File: src/rtl/cb_bit_sequencer.sv
// Sequencer driving the ALU line bundle through BS -> OP -> RES for CB BIT/RES/SET b,r.
// Optional macro CB_SEQ_BACK2BACK_EN: accept the next request in the cycle the response is taken.
module cb_bit_sequencer #(
    parameter logic [1:0] IDLE_OE = 2'b00  // NO_OE
) (
    input  logic       clk,
    input  logic       reset,
    input  logic       start_valid,
    output logic       start_ready,
    input  logic [7:0] cb_op,
    input  logic [7:0] operand,
    output logic [2:0] alu_bs,
    output logic [7:0] alu_op,
    output logic [1:0] alu_sh,
    output logic [1:0] alu_oe,
    output logic       alu_la,
    output logic       alu_lb,
    output logic       alu_r,
    output logic       alu_s,
    output logic       alu_v,
    output logic       alu_ne,
    output logic       alu_ci,
    output logic       alu_l,
    output logic       alu_h,
    input  logic [7:0] alu_result,
    input  logic       alu_zero,
    input  logic       alu_carry,
    output logic       done_valid,
    input  logic       done_ready,
    output logic [7:0] res,
    output logic       wb,
    output logic       flag_we,
    output logic       flag_z,
    output logic       flag_n,
    output logic       flag_h,
    output logic       illegal
);

    localparam logic [1:0] BS_OE  = 2'b01;
    localparam logic [1:0] SH_OE  = 2'b10;
    localparam logic [1:0] RES_OE = 2'b11;
    localparam logic       BUS_LD = 1'b1;
    localparam logic       NO_LD  = 1'b0;
    localparam logic [1:0] NO_SH  = 2'b00;

    localparam logic [2:0] S_IDLE = 3'd0;
    localparam logic [2:0] S_BS   = 3'd1;
    localparam logic [2:0] S_OP   = 3'd2;
    localparam logic [2:0] S_RES  = 3'd3;
    localparam logic [2:0] S_DONE = 3'd4;

    logic [2:0] r_state;
    logic [2:0] w_state_nxt;
    logic [1:0] r_group;
    logic [2:0] r_bit;
    logic [7:0] r_operand;
    logic [7:0] r_res;
    logic       r_wb;
    logic       r_flag_we;
    logic       r_flag_z;
    logic       r_flag_n;
    logic       r_flag_h;
    logic       r_illegal;

    logic w_accept;
    logic w_done_fire;
    logic w_illegal_req;
    logic w_is_bit;
    logic w_is_res;
    logic w_is_set;
    logic w_unused;

`ifdef CB_SEQ_BACK2BACK_EN
    assign start_ready = (r_state == S_IDLE) || ((r_state == S_DONE) && done_ready);
`else
    assign start_ready = (r_state == S_IDLE);
`endif

    assign done_valid    = (r_state == S_DONE);
    assign w_accept      = start_valid && start_ready;
    assign w_done_fire   = done_valid && done_ready;
    assign w_illegal_req = (cb_op[7:6] == 2'b00);
    assign w_is_bit      = (r_group == 2'b01);
    assign w_is_res      = (r_group == 2'b10);
    assign w_is_set      = (r_group == 2'b11);
    assign w_unused      = ^{cb_op[2:0], alu_carry};

    assign res     = r_res;
    assign wb      = r_wb;
    assign flag_we = r_flag_we;
    assign flag_z  = r_flag_z;
    assign flag_n  = r_flag_n;
    assign flag_h  = r_flag_h;
    assign illegal = r_illegal;

    always_comb begin
        w_state_nxt = r_state;
        case (r_state)
            S_IDLE: if (w_accept) w_state_nxt = w_illegal_req ? S_DONE : S_BS;
            S_BS:   w_state_nxt = S_OP;
            S_OP:   w_state_nxt = S_RES;
            S_RES:  w_state_nxt = S_DONE;
            S_DONE: begin
                // An accept here can only happen in back-to-back builds.
                if (w_done_fire) begin
                    if (w_accept) w_state_nxt = w_illegal_req ? S_DONE : S_BS;
                    else          w_state_nxt = S_IDLE;
                end
            end
            default: w_state_nxt = S_IDLE;
        endcase
    end

    always_ff @(posedge clk) begin
        if (reset) begin
            r_state   <= S_IDLE;
            r_group   <= '0;
            r_bit     <= '0;
            r_operand <= '0;
            r_res     <= '0;
            r_wb      <= 1'b0;
            r_flag_we <= 1'b0;
            r_flag_z  <= 1'b0;
            r_flag_n  <= 1'b0;
            r_flag_h  <= 1'b0;
            r_illegal <= 1'b0;
        end else begin
            r_state <= w_state_nxt;
            if (w_accept) begin
                r_group   <= cb_op[7:6];
                r_bit     <= cb_op[5:3];
                r_operand <= operand;
                if (w_illegal_req) begin
                    r_res     <= operand;
                    r_wb      <= 1'b0;
                    r_flag_we <= 1'b0;
                    r_flag_z  <= 1'b0;
                    r_flag_n  <= 1'b0;
                    r_flag_h  <= 1'b0;
                    r_illegal <= 1'b1;
                end
            end else if (r_state == S_RES) begin
                r_illegal <= 1'b0;
                if (w_is_bit) begin
                    r_res     <= r_operand;
                    r_wb      <= 1'b0;
                    r_flag_we <= 1'b1;
                    r_flag_z  <= alu_zero;
                    r_flag_n  <= 1'b0;
                    r_flag_h  <= 1'b1;
                end else begin
                    r_res     <= alu_result;
                    r_wb      <= 1'b1;
                    r_flag_we <= 1'b0;
                    r_flag_z  <= 1'b0;
                    r_flag_n  <= 1'b0;
                    r_flag_h  <= 1'b0;
                end
            end
        end
    end

    always_comb begin
        alu_la = NO_LD;
        alu_lb = NO_LD;
        alu_oe = IDLE_OE;
        alu_sh = NO_SH;
        alu_bs = '0;
        alu_op = '0;
        alu_r  = 1'b0;
        alu_s  = 1'b0;
        alu_v  = 1'b0;
        alu_ne = 1'b0;
        alu_ci = 1'b0;
        alu_l  = 1'b0;
        alu_h  = 1'b0;
        case (r_state)
            S_BS: begin
                alu_bs = r_bit;
                alu_oe = BS_OE;
                alu_lb = BUS_LD;
            end
            S_OP: begin
                alu_op = r_operand;
                alu_oe = SH_OE;
                alu_la = BUS_LD;
                alu_s  = 1'b1;
                alu_ci = 1'b1;
                alu_l  = 1'b1;
                alu_r  = w_is_set;
                alu_ne = w_is_res;
            end
            S_RES: begin
                alu_oe = RES_OE;
                alu_s  = 1'b1;
                alu_ci = 1'b1;
                alu_h  = 1'b1;
                alu_r  = w_is_set;
                alu_ne = w_is_res;
            end
            default: ;
        endcase
    end

`ifndef SYNTHESIS
    // The ALU holds carry high for the whole mask operation; a low carry is a wiring/protocol fault.
    a_carry_high: assert property (@(posedge clk) disable iff (reset)
        ((r_state == S_OP) || (r_state == S_RES)) |-> alu_carry);
`endif

endmodule

File: config.mk
export PLATFORM = asap7
export DESIGN_NAME = cb_bit_sequencer
export DESIGN_NICKNAME = d
export VERILOG_FILES = /design/src/rtl/cb_bit_sequencer.sv
export SDC_FILE = /design/constraint.sdc
export NUM_CORES = 1
export LEC_CHECK = 0
export BUFFER_PORTS_ARGS = -buffer_cell BUFx2_ASAP7_75t_R
export CAP_MARGIN = 30
export CORE_ASPECT_RATIO = 2
export CORE_UTILIZATION = 35
export CORNER = TC
export CTS_CLUSTER_DIAMETER = 50
export DETAILED_ROUTE_END_ITERATION = 10
export GPL_ROUTABILITY_DRIVEN = 0
export GPL_TIMING_DRIVEN = 0
export SLEW_MARGIN = 40
export SYNTH_ARGS = -nofsm -noshare
export SYNTH_HDL_FRONTEND = slang
export SYNTH_SLANG_ARGS = --single-unit
File: constraint.sdc
# times in ps, capacitances in fF
create_clock -name clk -period 500 [get_ports clk]
set_clock_uncertainty 20 [all_clocks]
set_input_delay 100 -clock clk [delete_from_list [all_inputs] [get_ports clk]]
set_output_delay 100 -clock clk [all_outputs]
set_load 5 [all_outputs]
# == Word level (Yosys, flattened, before mapping) ==
# Cells that the tools add are included.
# totals
reg_bits,29
inputBits,30
output_inout_bits,40
word_cells,60
# op_classes
n_reduce_logical,8
n_eq_ne,10
n_mux,32
# op_table
operator,count
8-bit 2-to-1 mux,5
1-bit 2-to-1 mux,20
3-bit 2-to-1 mux,5
3-bit case mux with 5 select lines,1
3-bit by 2-bit == test with 1-bit output (second input constant),2
2-bit by 1-bit inequality test with 1-bit output (second input constant),3
2-bit case mux with 3 select lines,1
2-bit == test (second input constant),2
2-bit AND reduction,2
3-bit by 1-bit == test with 1-bit output (second input constant),1
3-bit == test (second input constant),1
3-bit logical NOT,1
2-bit by 1-bit == test with 1-bit output (second input constant),1
1-bit logical AND,2
2-bit logical NOT,1
2-bit nonzero test,1
2-bit OR reduction,1

# == Logic depth before layout (Yosys ltp) ==
# Gate-level depths: netlist (run 1).
# depth
word_depth,5
depth_mapped,6
ltp_nobuf,4

# == Worst setup path before layout (run 1) ==
# No wires, ideal clock.
# synth_timing
path_type,flip-flop to output port
startpoint,register r_state[2]
endpoint,output alu_la
n_path_buf,2
path_stages_with_launch,6
t_required_ps,380.0
t_arrival_ps,223.6
setup_slack_ps,156.4
cell_sequence,DFFHQNx1 > NAND2x1 > OR2x2 > BUFx2 > INVx1 > BUFx2
# synth_via
elab_chain_cells,2
# synth_lines
item,line,text
"start, declared",52,logic [2:0] r_state;
"start signal, assigned",128,r_state <= w_state_nxt;
3-bit by 2-bit == test with 1-bit output,n/a,
1-bit 2-to-1 mux,n/a,
"end, declared",16,"output logic alu_la,"
# No other way between the ends.

# == Worst setup path after layout (run 1) ==
# layout_timing
startpoint,register r_state[2]
endpoint,output alu_la
# layout_via
elab_chain_cells,2
# layout_lines
item,line,text
3-bit by 2-bit == test with 1-bit output,177,case (r_state)
1-bit 2-to-1 mux,177,
# No other way between the ends.

==> flow_summary.yaml, run 1 <==
placement:
  io_buffers: 61
  placed_cells: 328
  post-place-ws_ps: 149.5
  placedInstanceArea_um2: 29.25
  dp_hpwl_um: 416.4
timing:
  slew_violations: 0
  tns_ps: 0
  period_needed_ps: 413.0
  rsz0062_at_grt: "no"
  finalSetupViolCount: 0
  worst_pin_slew_ps: 72.23
  fin_ws_ps: 87.00
  fmax_ghz: 2.421
  slew_headroom_pct: 77.43
  fin_crit_sh_pct: 82.60
  hold_viol_final: 0
cts:
  postCtsSetupBuffers: 0
  cts_hold_buf: 0
  numCtsBuffers: 3
  post_cts_resized: 0
  cts_tree: "done"
  clk_path_buf_depth: 2
  path_clk_slew_ps: 31
  cts_root_buffer: "BUFx4"
  clk_latency_ps: 56
  cts_max_level: 1
  cts_sinks: 28
setup_path:
  worstSetupPathType: "reg -> out"
  crit_required_ps: 380
  r2r_cells: 5
  rr_endpoint: "r_operand[2]$_SDFFE_PP0P_"
  crit_path_end_kind: "output port"
  reg2reg_slack_ps: 245
  crit_end: "alu_la"
  cp_data_arrival_time_ps: 293
  path_max_fanout: 10
  reg2reg_from: "r_state[0]$_SDFFE_PP0P_"
  crit_start: "r_state[2]$_SDFFE_PP0P_"
  startpoint_type: "register"
die:
  die_x_um: 7.641
  dieArea_um2: 101.5
  initial_core_util_pct: 36.18
  io_pins: 70
  core_um2: 61.57
  core.rowCount: 41
  die_h_um: 13.28
power:
  ir_worst_vdd_mv: 2.719
  power_leakage_nw: 26.05
  cellPowerDensity_nw_per_um2: 5928
final_layout:
  syn2layout_area_growth_pct: 32.99
  drive_gt1_share_pct: 47.20
  layout_commonest_cell: "BUFx2"
  stdcell_area_um2: 29.63
  fill_cells: 390
  antennaDiodeCount: 0
  final_cell_mix: "75 x BUFx2, 28 x INVx1, 28 x DFFHQNx1"
  fin_cells: 332
  nets: 281
  postLayoutCoreUtil_pct: 48.12
grt:
  grt_pass1_vias: 1801
  grtUsageTotal_pct: 6.251
  grt_pass1_wl_um: 816
  grt_overflow_total: 0
  grt_max_degree: 17
drt:
  wire_per_inst_um: 1.617
  drcViolationCount: 0
  vias_per_cell: 5.542
  dr_total_vias: 1840
  drtAntennaViolNets: 0
  wl_um: 537
  drtIter0Drc: 64
  dr.pass1.iters: 2
synth:
  synthDistinctLibCells: 27
  syn_area_um2: 22.28
  syn_inst: 182
  ys_seq_area_share_pct: 36.65
  postSynthAreaPerCell_um2: 0.1224
  yosysWarnings: 1
  ys_ff_latch: 28
run_status:
  status: "finished clean"
job:
  max_cap_viol_count: 0
worst_hold_path:
  worstHoldPathCells: 1
  min_path_type: "reg -> reg"
[synth_stat cells (all sizes together)]
cell type,count,area (um^2)
INV,29,1.283
DFFHQN,28,8.165
NOR2,26,2.274
BUF,17,1.545
OA211,14,1.633
AND3,12,1.166
AO32,10,1.181
OR2,9,0.7873
AO221,8,1.166
AND2,7,0.7290
NAND2,7,0.6707
AO21,5,0.4374
AOI211,2,0.3499
AOI21,2,0.2333
OA21,2,0.2041
AND4,1,0.1021
AOI221,1,0.2041
OR4,1,0.1021
TIELO,1,0.04374
[worst min path at each step]
stage / startpoint / end / slack (ps)
CTS: illegal$_SDFFE_PP0P_ / illegal$_SDFFE_PP0P_ / 38
global route: illegal$_SDFFE_PP0P_ / illegal$_SDFFE_PP0P_ / 42
detailed placement: illegal$_SDFFE_PP0P_ / illegal$_SDFFE_PP0P_ / 39
global placement: illegal$_SDFFE_PP0P_ / illegal$_SDFFE_PP0P_ / 38
floorplan: illegal$_SDFFE_PP0P_ / illegal$_SDFFE_PP0P_ / 37
finish: illegal$_SDFFE_PP0P_ / illegal$_SDFFE_PP0P_ / 38
[per-stage QoR]
| stage | hold slack, ps | total power [W] |
|---|---|---|
| finish | 38.20 | 0.0001756 |
| CTS | 38.46 | 0.0001767 |
| global placement | 38.33 | 0.0001457 |
| detailed placement | 38.90 | 0.0001458 |
| floorplan | 36.97 | 0.0001314 |
| global route | 41.52 | 0.0001808 |
[area by class of cell]
cell class / instances / area [um^2] / share of cell area [%]
Clock buffer: 3 / 0.3062 / 1.033
Tap cell: 82 / 2.391 / 8.071
Inverter: 29 / 1.283 / 4.331
Timing Repair Buffer: 61 / 4.447 / 15.01
Sequential cell: 28 / 8.165 / 27.56
Clock inverter: 1 / 0.07290 / 0.2461
Tie cell: 4 / 0.1750 / 0.5906
Multi-Input combinational cell: 107 / 11.24 / 37.94
Buffer: 17 / 1.545 / 5.217
[cell families after synthesis]
family | after synthesis | share of synthesized area [%]
compound gates | 44 | 24.28
buf+inv | 46 | 12.70
flops | 28 | 36.65
other cells | 1 | 0.1963
simple gates | 63 | 26.18
[state kept, by name, summed over array words and instances, names as in the netlist]
name       flops
res            8
illegal        1
r_group        2
r_bit          3
r_state        3
r_operand      8
flag_h         1
wb             1
flag_z         1
[power breakdown]
part | leakage, nW | internal [W] | total, W | switching, W
combinational | 19.4 | 0.0000272 | 0.0000616 | 0.0000344
sequential | 6.26 | 0.0000756 | 0.0000809 | 0.00000528
clock | 0.435 | 0.0000119 | 0.0000331 | 0.0000213
[worst max-delay path, stage by stage (launching register included)]
cell      delay [ps]
DFFHQNx1          79
NAND2x1           27
OR2x2             23
BUFx2             38
INVx1             19
BUFx2             22
BUFx2             26
[per-layer routing]
metal / vias to the layer above / wire length, um / GRT usage (%)
M1: 744 / - / -
M3: 107 / 279 / 13.97
M2: 951 / 178 / 11.14
M7: - / 0 / 0
M6: 0 / 0 / 0
M5: 0 / 29 / 2.642
M4: 38 / 49 / 2.481
Note: power is estimated with default switching activity, not from simulation.
==> inputs of run 2 (changes only) <==
==> constraint.sdc (replaced) <==
# times in ps, capacitances in fF
create_clock -name clk -period 410 [get_ports clk]
set_clock_uncertainty 20 [all_clocks]
set_input_delay 82 -clock clk [delete_from_list [all_inputs] [get_ports clk]]
set_output_delay 82 -clock clk [all_outputs]
set_load 5 [all_outputs]
==> flow_summary.yaml, run 2 (same netlist as run 1, synthesis figures left out) <==
setup_path:
  crit_top_cell: "BUFx2"
  reg2reg_slack_ps: 155
  cpLargestDelayFamily: "buffers and inverters"
  crit_required_ps: 308
  path_cells: "NAND2x1 > OR2x2 > BUFx2 > INVx1 > BUFx2 > BUFx2"
  path_max_fanout: 10
  crit_path_end_kind: "output port"
  crit_path_max_incr_delay_ps: 80
  cp_num_cells: 6
  cp_num_buf_inv: 4
  startpoint_type: "register"
  cp_data_arrival_time_ps: 291
  r2r_cells: 5
  worstSetupPathType: "reg -> out"
  cpMaxStageDelayCell: "DFFHQNx2"
placement:
  dp_hpwl_um: 416.4
  io_buffers: 61
  placed_cells: 328
timing:
  hold_viol_final: 0
  finalSetupViolCount: 0
  fmax_ghz: 2.547
  period_needed_ps: 392.5
  rsz0062_at_grt: "no"
  slew_headroom_pct: 77.43
  fin_crit_sh_pct: 95.74
  worst_pin_slew_ps: 72.23
  slew_violations: 0
  tns_ps: 0
power:
  cellPowerDensity_nw_per_um2: 7228
  power_leakage_nw: 26.10
  ir_worst_vdd_mv: 3.316
  total_power_w: 0.0002142
grt:
  grt_max_degree: 17
  m4_usage_pct: 2.481
  gr-max-usage-layer: "M3"
  grtUsageTotal_pct: 6.251
  grt_overflow_total: 0
  use_m3_pct: 13.97
  m2_usage_pct: 11.14
  grt_pass1_vias: 1801
  grt_pass1_wl_um: 816
cts:
  cts_root_buffer: "BUFx4"
  cts_tree: "done"
  cts_sinks: 28
  clk_latency_ps: 56
  numCtsBuffers: 3
  path_clk_slew_ps: 31
  cts_max_level: 1
  clk_path_buf_depth: 2
die:
  core_um2: 61.57
  core.rowCount: 41
  die_x_um: 7.641
  io_pins: 70
  die_h_um: 13.28
  dieArea_um2: 101.5
  initial_core_util_pct: 36.18
drt:
  dr_total_vias: 1842
  drtIter0Drc: 64
  drtAntennaViolNets: 0
  wl_um: 537
  dr.pass1.iters: 2
  vias_per_cell: 5.548
  wire_per_inst_um: 1.617
  drcViolationCount: 0
run_status:
  status: "finished clean"
worst_hold_path:
  min_path_type: "in -> reg"
  worstHoldPathCells: 2
final_layout:
  multi_input_area_um2: 11.24
  drive_gt1_share_pct: 47.60
  fill_cells: 389
  layout_commonest_cell: "BUFx2"
  antennaDiodeCount: 0
  final_cell_mix: "75 x BUFx2, 28 x INVx1, 27 x DFFHQNx1"
  fin_cells: 332
  nets: 281
  layout.area.seq_um2: 8.179
  syn2layout_area_growth_pct: 33.05
job:
  max_cap_viol_count: 0
## run 2: cell types whose count changed in the layout (fill, tap and decap cells not counted)
cell	delta
DFFHQNx1	-1
DFFHQNx2	+1
## run 2: layout make-up
| type | instances | area share [%] |
|---|---|---|
| Sequential cell | 28 | 27.59 |
| Clock inverter | 1 | 0.2459 |
| Tie cell | 4 | 0.5903 |
| Tap cell | 82 | 8.067 |
| Clock buffer | 3 | 1.033 |
| Timing Repair Buffer | 61 | 15.00 |
| Inverter | 29 | 4.329 |
| Buffer | 17 | 5.214 |
| Multi-Input combinational cell | 107 | 37.92 |
## run 2: stage by stage
stage	hold slack [ps]	worst slack [ps]	util, %	area (um^2)
6_report	33.26	17.45	48.14	29.64
3_5_place_dp	38.90	77.46	47.50	29.25
2_1_floorplan	36.97	84.41	-	22.41
5_1_grt	32.16	4.468	48.14	29.64
4_1_cts	33.04	11.61	48.12	29.63
3_3_place_gp	38.33	76.44	47.50	29.25
## run 2: final timing paths
path,from,end
hold / removal,cb_op[5],r_bit[2]$_SDFFE_PP0P_
setup reg to reg,r_state[0]$_SDFFE_PP0P_,r_operand[2]$_SDFFE_PP0P_
setup / recovery,r_state[2]$_SDFFE_PP0P_,alu_la
hold reg to reg,illegal$_SDFFE_PP0P_,illegal$_SDFFE_PP0P_
## run 2: layer usage
| metal | vias up | wire, um |
|---|---|---|
| M3 | 107 | 279 |
| M7 | - | 0 |
| M5 | 0 | 29 |
| M1 | 744 | - |
| M6 | 0 | 0 |
| M2 | 953 | 178 |
| M4 | 38 | 49 |
## run 2: power breakdown
part / internal, W / total, W / leakage (nW) / switching, W
logic: 0.0000331 / 0.0000751 / 19.4 / 0.0000419
registers: 0.0000923 / 0.0000987 / 6.32 / 0.00000645
clock network: 0.0000145 / 0.0000404 / 0.435 / 0.0000259
## run 2: timing repair
action	in CTS	in global routing
hold buffers	0	0
gates resized for setup	0	1
endpoints found under the setup margin	0	1
setup buffers	0	0
## run 2: worst reg2reg max path: stages, from the launching register on
cell and delay, ps:
DFFHQNx1 78, AND3x4 45, NAND2x2 28, BUFx12f 27
OR2x2 20, OA211x2 26
==> inputs of run 3 (changes only) <==
--- a/config.mk
+++ b/config.mk
@@ -14,6 +14,7 @@
 export DETAILED_ROUTE_END_ITERATION = 10
 export GPL_ROUTABILITY_DRIVEN = 0
 export GPL_TIMING_DRIVEN = 0
+export REMOVE_ABC_BUFFERS = 1
 export SLEW_MARGIN = 40
 export SYNTH_ARGS = -nofsm -noshare
 export SYNTH_HDL_FRONTEND = slang
==> flow_summary.yaml, run 3 (same netlist as run 1, synthesis figures left out) <==
run_status:
  status: "finished clean"
final_layout:
  layout_commonest_cell: "BUFx2"
  syn2layout_area_growth_pct: 26.24
  stdcell_area_um2: 28.12
  drive_gt1_share_pct: 43.35
  final_cell_mix: "61 x BUFx2, 28 x INVx1, 28 x DFFHQNx1"
  fill_cells: 370
  nets: 264
  postLayoutCoreUtil_pct: 45.68
  antennaDiodeCount: 0
job:
  max_cap_viol_count: 0
worst_hold_path:
  min-delay-start: "cb_op[5]"
  min_path_type: "in -> reg"
drt:
  dr_total_vias: 1762
  dr_wl_m4_um: 39
  drtIter0Drc: 58
  top_layer_used: "M5"
  routed-wl-m3_um: 270
  route.layer.m2.wl_um: 173
  wl_um: 528
  drtAntennaViolNets: 0
  drcViolationCount: 0
  wire_per_inst_um: 1.676
  vias_per_cell: 5.594
  dr.pass1.iters: 4
placement:
  io_buffers: 61
  placedInstanceArea_um2: 27.70
  dp_hpwl_um: 393.6
  post-place-ws_ps: 102.8
grt:
  grt_overflow_total: 0
  grt_pass1_vias: 1729
  grt_pass1_wl_um: 808
  grt_max_degree: 19
  grtUsageTotal_pct: 6.270
setup_path:
  cp_num_buf_inv: 2
  r2r_cells: 4
  crit_path_end_kind: "output port"
  cp_data_arrival_time_ps: 268
  cpMaxStageDelayCell: "DFFHQNx1"
  path_cells: "INVx2 > NOR2x1 > NAND2x1 > NOR2x1 > BUFx2"
  reg2reg_slack_ps: 124
  path_max_fanout: 7
  crit_top_cell: "NOR2x1"
  startpoint_type: "register"
  reg2reg_from: "r_state[1]$_SDFFE_PP0P_"
  cpLargestDelayFamily: "flip-flops"
  crit_start: "r_state[2]$_SDFFE_PP0P_"
  worstSetupPathType: "reg -> out"
  cp_num_cells: 5
  crit_end: "alu_bs[0]"
  crit_required_ps: 308
  rr_endpoint: "flag_z$_SDFFE_PP0P_"
  crit_path_max_incr_delay_ps: 78
die:
  core.rowCount: 41
  io_pins: 70
  die_h_um: 13.28
  initial_core_util_pct: 36.18
  core_um2: 61.57
  die_x_um: 7.641
  dieArea_um2: 101.5
power:
  cellPowerDensity_nw_per_um2: 7445
  power_leakage_nw: 23.58
  ir_worst_vdd_mv: 3.529
timing:
  slew_violations: 0
  holdWs_ps: 34.06
  rsz0062_at_grt: "no"
  fmax_ghz: 2.700
  hold_viol_final: 0
  tns_ps: 0
  worst_pin_slew_ps: 112.7
  slew_headroom_pct: 64.78
  fin_crit_sh_pct: 90.35
  fin_ws_ps: 39.58
  period_needed_ps: 370.4
  finalSetupViolCount: 0
cts:
  cts_sinks: 28
  clk_latency_ps: 56
  cts_hold_buf: 0
  path_clk_slew_ps: 29
  post_cts_resized: 0
  postCtsSetupBuffers: 0
  cts_max_level: 1
  clk_path_buf_depth: 2
  numCtsBuffers: 3
  cts_root_buffer: "BUFx4"
  cts_tree: "done"
[run 3: cell count changes in the layout (fill, tap and decap cells not counted)]
cell,previous run,this run
DFFHQNx1,27,28
BUFx2,75,61
BUFx6f,1,0
BUFx12f,1,0
INVx3,1,0
DFFHQNx2,1,0
[run 3: area by class of cell]
cell class / count / area (um^2) / area share (%)
Tap cell: 82 / 2.391 / 8.502
Tie cell: 4 / 0.1750 / 0.6221
Clock buffer: 4 / 0.4228 / 1.503
Multi-Input combinational cell: 107 / 11.24 / 39.97
Inverter: 29 / 1.283 / 4.562
Sequential cell: 28 / 8.165 / 29.03
Timing Repair Buffer: 61 / 4.447 / 15.81
[run 3: worst min-delay path by stage]
| stage | end | slack [ps] | cells past startpoint |
|---|---|---|---|
| floorplan | illegal$_SDFFE_PP0P_ | 36 | 1 |
| global placement | illegal$_SDFFE_PP0P_ | 38 | 1 |
| detailed placement | illegal$_SDFFE_PP0P_ | 39 | 1 |
| CTS | r_bit[2]$_SDFFE_PP0P_ | 33 | 2 |
| global route | r_bit[2]$_SDFFE_PP0P_ | 32 | 2 |
| finish | r_bit[2]$_SDFFE_PP0P_ | 34 | 2 |
[run 3: stage by stage]
stage | instances | total power, W
after global placement | 311 | 0.0001704
after detailed placement | 311 | 0.0001705
after global routing | 315 | 0.0002164
after floorplan | 168 | 0.0001526
final | 315 | 0.0002094
after CTS | 315 | 0.0002110
[run 3: power breakdown]
group,internal [W],switching (W)
combinational,0.0000276,0.0000388
sequential,0.0000923,0.00000797
clock,0.0000179,0.0000248
[run 3: metal layers]
| metal | GRT usage (%) | up-vias |
|---|---|---|
| M1 | - | 710 |
| M5 | 4.022 | 0 |
| M3 | 13.29 | 103 |
| M6 | 0 | 0 |
| M2 | 11.41 | 904 |
| M7 | 0 | - |
| M4 | 1.789 | 45 |
